## config.mk

```make
export PLATFORM = asap7
export DESIGN_NAME = seven_segment_decoder
export DESIGN_NICKNAME = d
export VERILOG_FILES = /design/src/rtl/seven_segment_decoder.sv
export SDC_FILE = /design/constraint.sdc
export NUM_CORES = 1
export LEC_CHECK = 0
export BUFFER_PORTS_ARGS = -buffer_cell BUFx4_ASAP7_75t_R
export CAP_MARGIN = 10
export CORE_ASPECT_RATIO = 1.75
export CORE_UTILIZATION = 52
export CORNER = WC
export DETAILED_ROUTE_END_ITERATION = 12
export GPL_TIMING_DRIVEN = 0
export PLACE_DENSITY_LB_ADDON = 0.05
export SETUP_SLACK_MARGIN = 2.0
export SYNTH_ARGS = -nofsm -noshare
export SYNTH_HDL_FRONTEND = slang
export SYNTH_SLANG_ARGS = --single-unit
```

## constraint.sdc

```tcl
# times in ps, capacitances in fF
create_clock -name clk -period 450 [get_ports clk]
set_input_delay 90 -clock clk [delete_from_list [all_inputs] [get_ports clk]]
set_output_delay 90 -clock clk [all_outputs]
set_load 2 [all_outputs]
```

## src/rtl/seven_segment_decoder.sv

```systemverilog
// Readback monitor for a 7-segment display bus: debounces the active-low segment
// pattern, decodes it to a hex digit + DP, and counts illegal patterns.
module seven_segment_decoder #(
    parameter int STABLE_CYCLES = 4,
    parameter int ERR_W         = 8
) (
    input  logic             clk,
    input  logic             reset_n,
    input  logic [7:0]       seg_in,
    output logic [3:0]       out_value,
    output logic             out_dp,
    output logic             out_valid,
    input  logic             out_ready,
    output logic             seg_err,
    output logic [ERR_W-1:0] err_count,
    output logic             overrun,
    input  logic             clr,
    output logic             state_dbg
);

    localparam int CNT_W = (STABLE_CYCLES > 1) ? $clog2(STABLE_CYCLES) : 1;

    typedef enum logic {IDLE = 1'b0, SETTLE = 1'b1} state_t;

    state_t           state_q, state_d;
    logic [CNT_W-1:0] cnt_q, cnt_d;
    logic [7:0]       seg_q;
    logic             change;
    logic             fire;
    logic             legal;
    logic             blank;
    logic [3:0]       dec_value;
    logic             event_v;
    logic             err_v;
    logic             drop;

    // Out stream: out_valid/out_value/out_dp form a standard valid/ready pair;
    // an event transfers on a rising edge where out_valid & out_ready, and the
    // data is held unchanged while out_valid & !out_ready.
    logic [3:0]       value_q;
    logic             dp_q;
    logic             valid_q;
    logic             seg_err_q;
    logic [ERR_W-1:0] err_count_q;
    logic             overrun_q;

    assign change = (seg_in != seg_q);

    always_ff @(posedge clk or negedge reset_n) begin
        if (!reset_n) begin
            state_q <= IDLE;
            cnt_q   <= '0;
            seg_q   <= 8'hFF;
        end else begin
            state_q <= state_d;
            cnt_q   <= cnt_d;
            seg_q   <= seg_in;
        end
    end

    always_comb begin
        state_d = state_q;
        cnt_d   = cnt_q;
        case (state_q)
            IDLE: begin
                if (change) begin
                    state_d = SETTLE;
                    cnt_d   = '0;
                end
            end
            SETTLE: begin
                if (change) begin
                    cnt_d = '0;
                end else if (cnt_q == CNT_W'(STABLE_CYCLES - 1)) begin
                    state_d = IDLE;
                end else begin
                    cnt_d = cnt_q + 1'b1;
                end
            end
            default: state_d = IDLE;
        endcase
    end

    always_comb begin
        fire = (state_q == SETTLE) && !change && (cnt_q == CNT_W'(STABLE_CYCLES - 1));
    end

    always_comb begin
        legal     = 1'b1;
        dec_value = 4'h0;
        case (seg_q[6:0])
            7'b1000000: dec_value = 4'h0;
            7'b1111001: dec_value = 4'h1;
            7'b0100100: dec_value = 4'h2;
            7'b0110000: dec_value = 4'h3;
            7'b0011001: dec_value = 4'h4;
            7'b0010010: dec_value = 4'h5;
            7'b0000010: dec_value = 4'h6;
            7'b1111000: dec_value = 4'h7;
            7'b0000000: dec_value = 4'h8;
            7'b0011000: dec_value = 4'h9;
            7'b0001000: dec_value = 4'hA;
            7'b0000011: dec_value = 4'hB;
            7'b1000110: dec_value = 4'hC;
            7'b0100001: dec_value = 4'hD;
            7'b0000110: dec_value = 4'hE;
            7'b0001110: dec_value = 4'hF;
            default:    legal     = 1'b0;
        endcase
    end

    assign blank   = (seg_q[6:0] == 7'h7F);
    assign event_v = fire && legal;
    assign err_v   = fire && !legal && !blank;
    assign drop    = event_v && valid_q && !out_ready;

    always_ff @(posedge clk or negedge reset_n) begin
        if (!reset_n) begin
            value_q     <= 4'h0;
            dp_q        <= 1'b0;
            valid_q     <= 1'b0;
            seg_err_q   <= 1'b0;
            err_count_q <= '0;
            overrun_q   <= 1'b0;
        end else begin
            if (event_v && (!valid_q || out_ready)) begin
                value_q <= dec_value;
                dp_q    <= ~seg_q[7];
                valid_q <= 1'b1;
            end else if (valid_q && out_ready) begin
                valid_q <= 1'b0;
            end
            seg_err_q <= err_v;
            // clr takes priority over a same-cycle increment or drop
            if (clr) begin
                err_count_q <= '0;
                overrun_q   <= 1'b0;
            end else begin
                if (err_v && (err_count_q != {ERR_W{1'b1}})) begin
                    err_count_q <= err_count_q + 1'b1;
                end
                if (drop) begin
                    overrun_q <= 1'b1;
                end
            end
        end
    end

    assign out_value = value_q;
    assign out_dp    = dp_q;
    assign out_valid = valid_q;
    assign seg_err   = seg_err_q;
    assign err_count = err_count_q;
    assign overrun   = overrun_q;
    assign state_dbg = (state_q == SETTLE);

endmodule

```

=== Word-level counts from Yosys, hierarchy flattened ===
Index checks and enable logic that the tools add are counted.

* Bits in registers: 27
* Logic and storage cells: 72

* $add $sub $neg: 2
* Eq/ne operators: 21
* Mux-type cells: 16
* Bitwise operators: 2
* Reductions and logical operators: 22

{| class="wikitable"
|+ Operators by type and width
! operator !! number
|-
| $pmux 4 s15 || 1
|-
| $eq 7x7->1 const B || 5
|-
| $eq 7x5->1 const B || 3
|-
| $eq 7x6->1 const B || 3
|-
| $mux 8 || 2
|-
| $reduce_or 16->1 || 1
|-
| $eq 7x2->1 const B || 2
|-
| $eq 7x4->1 const B || 2
|-
| $logic_and 1x1->1 || 10
|-
| $add 8x1->8 const B || 1
|-
| $mux 1 || 8
|-
| $ne 8x8->1 || 1
|-
| $ne 8x8->1 const B || 1
|-
| $eq 7x3->1 const B || 1
|-
| $logic_not 7->1 || 1
|-
| $mux 2 || 3
|-
| $reduce_bool 2->1 || 3
|-
| $logic_not 1->1 || 5
|-
| $pmux 2 s2 || 1
|-
| $ne 3x3->1 const B || 1
|-
| $add 2x1->2 const B || 1
|-
| $eq 2x2->1 const B || 1
|-
| $ne 2x2->1 const B || 1
|-
| $not 1->1 || 2
|-
| other kinds (3) || 3
|}

=== Depth between registers and ports, before layout ===
Gate-level depths: netlist of run 1.

* Word-level depth: 9
* Gate-level depth with buffers: 9

=== Least setup slack after synthesis of run 1 ===
No wires, ideal clock.

* Path kind: register to register
* Start: reg seg_q[3]
* End: reg err_count_q[3], in the netlist err_count[3]
* Arrival: 462.5 ps
* Data required time: 414.8 ps
* Slack: -47.7 ps
* Stages on the path, launching flop included: 9
* Period minus slack after synthesis: 497.7 ps
* Path through: DFFASRHQNx1 -> XOR2x2 -> AND4x1 -> AND2x2 -> OA211x2 -> AND4x1 -> BUFx6f -> AO31x2 -> AND3x2

* Cells in the longest elaborated chain, start to end: 8
* Elaborated cells between the ends (all ways): 29
* Classes of those cells: eq/ne (17); mux (1); reduce/logical (11)

{| class="wikitable"
|+ Ends and longest elaborated chain
! what !! line !! text
|-
| start, declared || 27 || <nowiki>logic [7:0] seg_q;</nowiki>
|-
| start signal, assigned || 57 || <nowiki>seg_q <= seg_in;</nowiki>
|-
| $eq 7x4->1 (tied with other cells) || 91 || <nowiki>case (seg_q[6:0])</nowiki>
|-
| $reduce_or 16->1 (no source line) / $logic_not 1->1 (equally long branches) || n/a ||
|-
| $mux 1 / $logic_and 1x1->1 (equally long branches) || 91, 85 ||
|-
| $logic_not 1->1 / $logic_and 1x1->1 (equally long branches) || 114, 85 ||
|-
| $logic_and 1x1->1 || 114 || <nowiki>assign err_v = fire && !legal && !blank;</nowiki>
|-
| $logic_and 1x1->1 (*) || 114 ||
|-
| $logic_and 1x1->1 (*) || 139 || <nowiki>if (err_v && (err_count_q != {ERR_W{1'b1}})) begin</nowiki>
|-
| $reduce_bool 2->1 (no source line) (*) || n/a ||
|-
| end signal, assigned || 140 || <nowiki>err_count_q <= err_count_q + 1'b1;</nowiki>
|-
| end, declared || 44 || <nowiki>logic [ERR_W-1:0] err_count_q;</nowiki>
|}

Every way passes the cells marked *; elsewhere a longest branch is shown, timed or not.
A chain may end at the register's enable or synchronous reset.

=== Worst setup path in the final report of run 1 ===
Same ends and word-level chain as after synthesis.

==> results of run 1 <==
==> per-layer routing <==
layer / part of all wire, % / track usage [%] / wire length (µm) / up-vias
M7: 0 / 0 / 0 / -
M6: 0 / 0 / 0 / 0
M5: 3.2 / 1.729 / 15 / 0
M4: 6.0 / 1.785 / 28 / 22
M3: 61 / 18.37 / 286 / 89
M2: 29 / 12.67 / 137 / 1037
M1: - / - / - / 775
==> cell families (layout without fill, tap and decap cells) <==
group,after synthesis,after routing,share of synthesized area (%)
flops,27,27,39.82
compound gates,37,37,16.00
other cells,1,27,0.1702
buf+inv,38,95,9.870
simple gates,75,75,28.19
xor+xnor,9,9,5.956
==> cell usage after synthesis <==
cell | number | area [µm²]
BUFx2 | 1 | 0.07290
AND2x2 | 7 | 0.6124
AND5x1 | 3 | 0.3499
AND2x4 | 3 | 0.4374
INVx2 | 1 | 0.05832
XOR2x2 | 2 | 0.3208
AND3x2 | 1 | 0.1021
AOI211x1 | 1 | 0.1750
OR4x1 | 3 | 0.3062
OR2x2 | 2 | 0.1750
AO31x2 | 1 | 0.2333
AO21x1 | 9 | 0.7873
BUFx6f | 7 | 1.021
AO32x1 | 3 | 0.3499
AOI21x1 | 6 | 0.6998
NAND2x1 | 11 | 0.9623
OR3x1 | 9 | 0.7873
DFFASRHQNx1 | 27 | 10.24
BUFx4f | 1 | 0.1166
INVx1 | 27 | 1.181
NOR3x1 | 2 | 0.3208
TIEHIx1 | 1 | 0.04374
OA211x2 | 4 | 0.4666
AND3x1 | 17 | 1.487
OA21x2 | 10 | 1.021
OAI21x1 | 2 | 0.2333
XOR2x1 | 6 | 1.050
AO33x2 | 1 | 0.1458
XNOR2x2 | 1 | 0.1604
OR5x1 | 3 | 0.3499
AND4x1 | 9 | 0.9185
BUFx3 | 1 | 0.08748
NOR2x1 | 5 | 0.4374
==> what timing repair did <==
item | 4_1_cts | 5_1_grt
cloned | 3 | 0
setup endpoints to repair | 15 | 15
resized for setup | 13 | 0
pin swaps | 17 | 1
setup buffers | 20 | 3
==> layout make-up <==
cell class	count	area, µm²	share of cell area (%)
flip-flops and latches	27	10.24	29.75
repair buffers	54	4.884	14.19
tie cells	27	1.181	3.432
plain buffers	9	1.239	3.602
inverters	28	1.298	3.771
multi-input cells	121	13.30	38.64
well taps	68	1.983	5.763
clock buffers	4	0.2916	0.8475
==> flip-flops by register name, summed over array words and instances (netlist names) <==
register and cells:
out_value 4, state_dbg 1, out_valid 1, seg_err 1
out_dp 1, seg_q 8, cnt_q 2, err_count 8
overrun 1
==> per-stage QoR <==
stage	hold slack, ps	util, %	instances
after floorplan	47.16	-	213
after global placement	87.85	65.89	309
after detailed placement	88.31	65.89	309
after CTS	14.01	71.07	335
after global routing	10.70	71.56	338
final	16.73	71.56	338
==> worst paths after layout <==
kind / start / to / cells past startpoint
max in group asynchronous: reset_n / seg_q[6]$_DFF_PN1_ / 1
max: seg_q[3]$_DFF_PN1_ / err_count[3]$_DFFE_PN0P_ / 9
max reg2reg: seg_q[3]$_DFF_PN1_ / err_count[3]$_DFFE_PN0P_ / 9
min: seg_in[4] / seg_q[4]$_DFF_PN1_ / 1
min in group asynchronous: reset_n / err_count[2]$_DFFE_PN0P_ / 1
min reg2reg: err_count[7]$_DFFE_PN0P_ / err_count[7]$_DFFE_PN0P_ / 1
==> report_power, final <==
group	leakage (nW)	switching, mW	total [mW]	internal (mW)
registers	61.8	0.000509	0.0391	0.0386
logic	361	0.0106	0.0202	0.00928
clock network	3.77	0.0154	0.0225	0.00708
==> impl_metrics.json, run 1 <==
{
  "core_um2": 48.08,
  "powerDensity_mw_per_mm2": 2379,
  "cap_violations": 0,
  "fin_crit_sh_pct": 110.7,
  "vias": 1923,
  "hold_buffers": 0,
  "rows": 34,
  "via_per_inst": 5.689,
  "critPathCaptureType": "flop",
  "syn_inst": 187,
  "grt_pass1_wl_um": 784,
  "critPathMaxFanout": 6,
  "placedInstanceArea_um2": 31.68,
  "cts_tree": "built",
  "port_buffers": 28,
  "synth_seq_cells": 27,
  "final_common_cell": "BUFx4",
  "worst_ep_required_time_ps": 501,
  "timing.reg2reg.setup_slack_ps": -48,
  "hold_class": "in -> reg",
  "areaGrowthSynthToFinish_pct": 33.86,
  "crit_chain": "BUFx3, XOR2x2, AND4x1, AND2x2, OA211x2, AND4x2, BUFx6f, AO31x2, AND3x2",
  "timing_worst_slew_pin_value_ps": 108.2,
  "grt_max_degree": 28,
  "clock_latency_ps": 75,
  "max_freq_mhz": 2008,
  "dpl.hpwl_um": 358.2,
  "seq_area_frac_synth_pct": 39.82,
  "clk_pin_slew_worst_paths_ps": 68,
  "cts.sinks": 27,
  "n_antenna_cell": 0,
  "initial_utilization_pct": 53.46,
  "yosysUniqueCellTypes": 33,
  "setup_tns_ps": -493.7,
  "final_area_um2": 34.41,
  "violations": "negative setup slack",
  "clockBufferDepth": 2,
  "vdd_drop_max_uv": 1922,
  "drive_gt1_share_pct": 40.74,
  "syn_area_per_cell_um2": 0.1375,
  "firstDrtPassIters": 2,
  "max_slew_margin_pct": 66.18,
  "rsz0062_at_grt": "true",
  "hold_viol": 0,
  "grt_pass1_vias": 1867,
  "setup-violations-final": 14,
  "leakagePower_nw": 426.7,
  "drt-total-wl_um": 467,
  "dpl_worst_slack_ps": -65.08,
  "overflow": 0,
  "totalPowerFinal_mw": 0.08186,
  "critPathSlowestCell": "DFFASRHQNx1",
  "cts_buffers": 3,
  "ant_nets": 0,
  "cp_slowest_stage_delay_ps": 98,
  "drc": 0,
  "die_x_um": 7.314,
  "critPathBufInv": 2,
  "critical_path_class": "reg -> reg",
  "worst_slack_ps": -48.10,
  "drv_slew": 0,
  "status": "finished with violations",
  "crit_family": "simple AND/OR/NAND/NOR gates",
  "detail_route.iter0.violations": 29,
  "wl_per_cell_um": 1.382,
  "ys_warn_count": 1,
  "cts.htree.levels": 1,
  "clock_skew_ps": 9.641,
  "die_area_um2": 82.65,
  "syn_area_um2": 25.71,
  "gp_congestion": 0.5048,
  "arrival_ps": 549,
  "fillCellCount": 256,
  "pin_count": 29,
  "start_kind": "flop",
  "die_h_um": 11.30,
  "layout_common_cells": "BUFx4, DFFASRHQNx1, TIEHIx1",
  "final_nets": 283,
  "cts-root-buf": "BUFx2",
  "track_usage_pct": 7.286,
  "finalCriticalPeriod_ps": 498.1
}
Power figures use the tool's default switching activity.
==> run 2, diff against run 1 <==
- CORE_UTILIZATION: 52 -> 60
- clock period: 450 -> 590 ps (I/O delays scaled with it)
==> impl_metrics.json, run 2 (same netlist as run 1, synthesis figures left out) <==
{
  "status": "completed",
  "m3_length_um": 264,
  "drt-total-wl_um": 443,
  "initial_utilization_pct": 62.50,
  "worst_ep_required_time_ps": 640,
  "cap_violations": 0,
  "grt_max_degree": 28,
  "gp_congestion": 0.4962,
  "setup_tns_ps": 0,
  "powerDensity_mw_per_mm2": 1892,
  "worst_slack_ps": 60.00,
  "overflow": 0,
  "die_area_um2": 74.03,
  "core_um2": 41.13,
  "start_kind": "flop",
  "crit_top_cell": "AND4x1",
  "firstDrtPassIters": 2,
  "drive_gt1_share_pct": 30.61,
  "m4_length_um": 27,
  "max_slew_margin_pct": 66.33,
  "die_h_um": 10.66,
  "rows": 31,
  "via_per_inst": 5.935,
  "layout_common_cells": "BUFx4, INVx1, DFFASRHQNx1, TIEHIx1, AND3x1",
  "cts_tree": "built",
  "cts.sinks": 27,
  "fin_crit_sh_pct": 89.83,
  "drv_slew": 0,
  "max_freq_mhz": 1887,
  "track_usage_pct": 7.558,
  "wl_per_cell_um": 1.443,
  "cp_slowest_stage_delay_ps": 140,
  "m2Wirelength_um": 128,
  "crit_chain": "XOR2x2, AND4x1, AND2x2, OA211x2, AND4x1, BUFx6f, AO31x2, AND3x2",
  "arrival_ps": 580,
  "timing_worst_slew_pin_value_ps": 107.8,
  "port_buffers": 28,
  "clockBufferDepth": 2,
  "hold_buffers": 0,
  "leakagePower_nw": 376.6,
  "drc": 0,
  "cts.htree.levels": 1,
  "die_x_um": 6.947,
  "grt_pass1_vias": 1753,
  "cts_resized": 0,
  "final_common_cell": "BUFx4",
  "vdd_drop_max_uv": 1192,
  "clock_latency_ps": 74,
  "cts-root-buf": "BUFx2",
  "critPathMaxFanout": 10,
  "dpl_worst_slack_ps": 53.37,
  "totalPowerFinal_mw": 0.06016,
  "finalCriticalPeriod_ps": 530.0,
  "cts_setup_buffers": 0,
  "clk_pin_slew_worst_paths_ps": 64,
  "cts_buffers": 3,
  "hold_viol": 0,
  "detail_route.iter0.violations": 22,
  "pin_count": 29,
  "hold_class": "in -> reg",
  "critPathSlowestCell": "DFFASRHQNx1",
  "critPathCaptureType": "flop",
  "clock_skew_ps": 7.535,
  "areaGrowthSynthToFinish_pct": 23.71,
  "ant_nets": 0,
  "dpl.hpwl_um": 365.6,
  "grt_pass1_wl_um": 732,
  "vias": 1822,
  "critical_path_class": "reg -> reg",
  "n_antenna_cell": 0,
  "final_nets": 258,
  "setup-violations-final": 0,
  "rsz0062_at_grt": "false"
}
==> run 2: path summary, 6_finish.rpt <==
path,startpoint,endpoint,slack [ps],depth (start not counted)
setup reg to reg,seg_q[3]$_DFF_PN1_,err_count[3]$_DFFE_PN0P_,60,8
setup / recovery,seg_q[3]$_DFF_PN1_,err_count[3]$_DFFE_PN0P_,60,8
hold reg to reg,err_count[7]$_DFFE_PN0P_,err_count[7]$_DFFE_PN0P_,89,1
min in group asynchronous,reset_n,out_value[0]$_DFFE_PN0P_,49,1
max in group asynchronous,reset_n,seg_q[4]$_DFF_PN1_,473,1
hold / removal,seg_in[6],seg_q[6]$_DFF_PN1_,46,1
==> run 2: worst max-delay path, delay by kind of cell (launching register included) <==
kind,cells,cell delay [ps]
AOI/OAI and AO/OA,2,75
xor gates and xnor gates,1,72
buffers and inverters,1,40
DFF,1,140
and+or+nand+nor,4,178
==> run 2: layout make-up <==
cell class	count	area [µm²]
Tap cell	62	1.808
Tie cell	27	1.181
Inverter	28	1.239
Fill cell	225	9.331
Buffer	10	1.298
Clock buffer	4	0.2916
Sequential cell	27	10.24
Timing Repair Buffer	28	2.858
Multi-Input combinational cell	121	12.89
==> run 2: routing by layer <==
layer / share of wire, % / vias to the layer above / global-route usage (%)
M6: 0 / 0 / 0
M2: 29 / 997 / 11.91
M3: 60 / 79 / 19.37
M1: - / 725 / -
M4: 6.1 / 21 / 1.715
M5: 5.2 / 0 / 3.046
M7: 0 / - / 0
==> run 2: report_power, final <==
part           internal (mW)  switching, mW  total, mW
sequential            0.0294       0.000518     0.0300
combinational        0.00563        0.00729     0.0132
clock                0.00540         0.0115     0.0169
==> run 2: through the flow <==
stage	cells	util [%]	hold WS (ps)	cell area, µm²
after floorplan	213	-	75.16	26.84
after global placement	303	76.60	86.65	31.51
after detailed placement	303	76.60	90.66	31.51
after CTS	307	77.31	44.00	31.80
after global routing	307	77.31	38.78	31.80
final	307	77.31	46.16	31.80
==> run 3, diff against run 2 <==
- ABC_AREA: default -> 1
==> impl_metrics.json, run 3 <==
{
  "firstDrtPassIters": 2,
  "synth_compound_area_share_pct": 9.374,
  "die_h_um": 11.71,
  "core_um2": 52.05,
  "synthSimpleGateAreaFrac_pct": 39.61,
  "synthTopCellsByArea": "DFFASRHQNx1, NAND2x1, NOR2x1",
  "cts_buffers": 3,
  "hold_class": "in -> reg",
  "placedInstanceArea_um2": 38.29,
  "status": "completed",
  "max_slew_margin_pct": 65.03,
  "via_per_inst": 5.279,
  "drc": 0,
  "setup_tns_ps": 0,
  "detail_route.iter0.violations": 51,
  "synth_seq_cells": 27,
  "syn_area_um2": 32.35,
  "clk_pin_slew_worst_paths_ps": 68,
  "worst_ep_required_time_ps": 640,
  "grt_pass1_wl_um": 867,
  "clock_skew_ps": 8.367,
  "grt_pass1_vias": 2076,
  "grt.m2_usage_pct": 12.28,
  "rows": 35,
  "drv_slew": 0,
  "final_common_cell": "NAND2x1",
  "drive_gt1_share_pct": 31.02,
  "cap_violations": 0,
  "n_antenna_cell": 0,
  "die_area_um2": 88.43,
  "die_x_um": 7.550,
  "gp_congestion": 0.5080,
  "hold_buffers": 0,
  "syn_area_per_cell_um2": 0.1315,
  "setup-violations-final": 0,
  "drt-total-wl_um": 496,
  "dpl.hpwl_um": 436.7,
  "syn_inst": 246,
  "rsz0062_at_grt": "false",
  "final_nets": 316,
  "pin_count": 29,
  "cts_tree": "built",
  "ys_warn_count": 1,
  "vias": 1969,
  "initial_utilization_pct": 62.16,
  "port_buffers": 27,
  "max_freq_mhz": 1943,
  "start_kind": "flop",
  "use_m3_pct": 19.36,
  "cts-root-buf": "BUFx2",
  "clockBufferDepth": 2,
  "clock_latency_ps": 75,
  "grt_use_m4_pct": 1.572,
  "cts.htree.levels": 1,
  "synth_comb_area_leader": "simple AND/OR/NAND/NOR gates",
  "arrival_ps": 564,
  "wl_per_cell_um": 1.330,
  "yosysUniqueCellTypes": 37,
  "layout_common_cells": "NAND2x1, NOR2x1, INVx1",
  "yosysTopAreaCellShare_pct": 31.64,
  "hold_viol": 0,
  "powerDensity_mw_per_mm2": 1709,
  "cts_resized": 0,
  "fin_crit_sh_pct": 87.23,
  "ant_nets": 0,
  "cts_setup_buffers": 0,
  "synthTopCellsByCount": "NAND2x1, NOR2x1, INVx1",
  "finalCriticalPeriod_ps": 514.7,
  "synth_area_leader_cell": "DFFASRHQNx1",
  "critPathMaxFanout": 8,
  "timing_worst_slew_pin_value_ps": 111.9,
  "holdWs_ps": 45.20,
  "synth_xor_area_share_pct": 9.419,
  "ys.flop_type": "DFFASRHQNx1",
  "yosys.area_share.adder_pct": 0,
  "leakagePower_nw": 431.7,
  "final_area_um2": 38.58,
  "track_usage_pct": 7.406,
  "yosysMostFrequentCell": "NAND2x1",
  "fillCellCount": 297,
  "vdd_drop_max_uv": 1414,
  "grt_max_degree": 28,
  "critical_path_class": "reg -> reg",
  "areaGrowthSynthToFinish_pct": 19.24,
  "cts.sinks": 27,
  "critPathCaptureType": "flop",
  "async_flop_share_pct": 100.0,
  "overflow": 0,
  "seq_area_frac_synth_pct": 31.64,
  "grt_most_used_layer": "M3"
}
==> run 3: cell count changes in the layout (fill, tap and decap cells not counted), moves of 7 or more <==
cell and change:
NAND2x2 +7, OA21x2 -8, NAND2x1 +30, XNOR2x2 +7, OR3x1 -9, OAI21x1 +9, AND3x1 -8, NOR2x1 +33
AO21x1 -8, XOR2x2 +9
==> run 3: worst paths after layout <==
kind	cells past startpoint	from	slack [ps]	to
max in group asynchronous	1	reset_n	473	seg_q[5]$_DFF_PN1_
max	13	seg_q[2]$_DFF_PN1_	75	out_value[1]$_DFFE_PN0P_
max reg2reg	13	seg_q[2]$_DFF_PN1_	75	out_value[1]$_DFFE_PN0P_
min	1	seg_in[2]	45	seg_q[2]$_DFF_PN1_
min reg2reg	1	out_dp$_DFFE_PN0P_	80	out_dp$_DFFE_PN0P_
min in group asynchronous	1	reset_n	51	seg_err$_DFF_PN0_
==> run 3: final cells by class <==
cell class	count	area [µm²]	area share, %
multi-input combinational	169	18.90	48.98
sequential	27	10.24	26.53
timing repair buffer	27	2.756	7.143
tap	70	2.041	5.291
inverter	39	1.852	4.800
buffer	10	1.327	3.439
tie	27	1.181	3.061
clock buffer	4	0.2916	0.7559
==> run 3: cells by family (layout without fill, tap and decap cells) <==
family,after synthesis,in the layout
compound gates,26,26
flops,27,27
buf+inv,49,80
other cells,1,27
simple gates,124,124
xor+xnor,19,19
==> run 3: per-layer routing <==
metal  vias up  routed length, µm
M4          20                 29
M3          66                308
M2        1050                143
M1         833                  -
M5           0                 14
M6           0                  0
M7           -                  0
==> run 3: where the power goes <==
part / internal, mW / switching (mW)
combinational: 0.00863 / 0.0112
sequential: 0.0279 / 0.000437
clock: 0.00540 / 0.0120
total: 0.0419 / 0.0236
==> run 3: worst max-delay path, stage by stage (launching register included) <==
cell,delay [ps]
DFFASRHQNx1,118
BUFx12f,41
NAND2x2,36
INVx4,19
NAND2x1,24
AOI21x1,28
INVx2,18
NAND2x1,17
NOR2x1,25
NAND2x2,27
NAND2x2,38
NOR2x2,39
AND2x4,41
NOR2x2,12
==> run 3: stage by stage <==
step / total power, mW / cells / setup WS (ps) / utilization, %
floorplan: 0.04543 / 272 / 116.9 / -
CTS: 0.06633 / 373 / 74.22 / 74.12
global placement: 0.04927 / 369 / 88.66 / 73.56
detailed placement: 0.04950 / 369 / 85.15 / 73.56
finish: 0.06593 / 373 / 75.35 / 74.12
global route: 0.06828 / 373 / 56.27 / 74.12
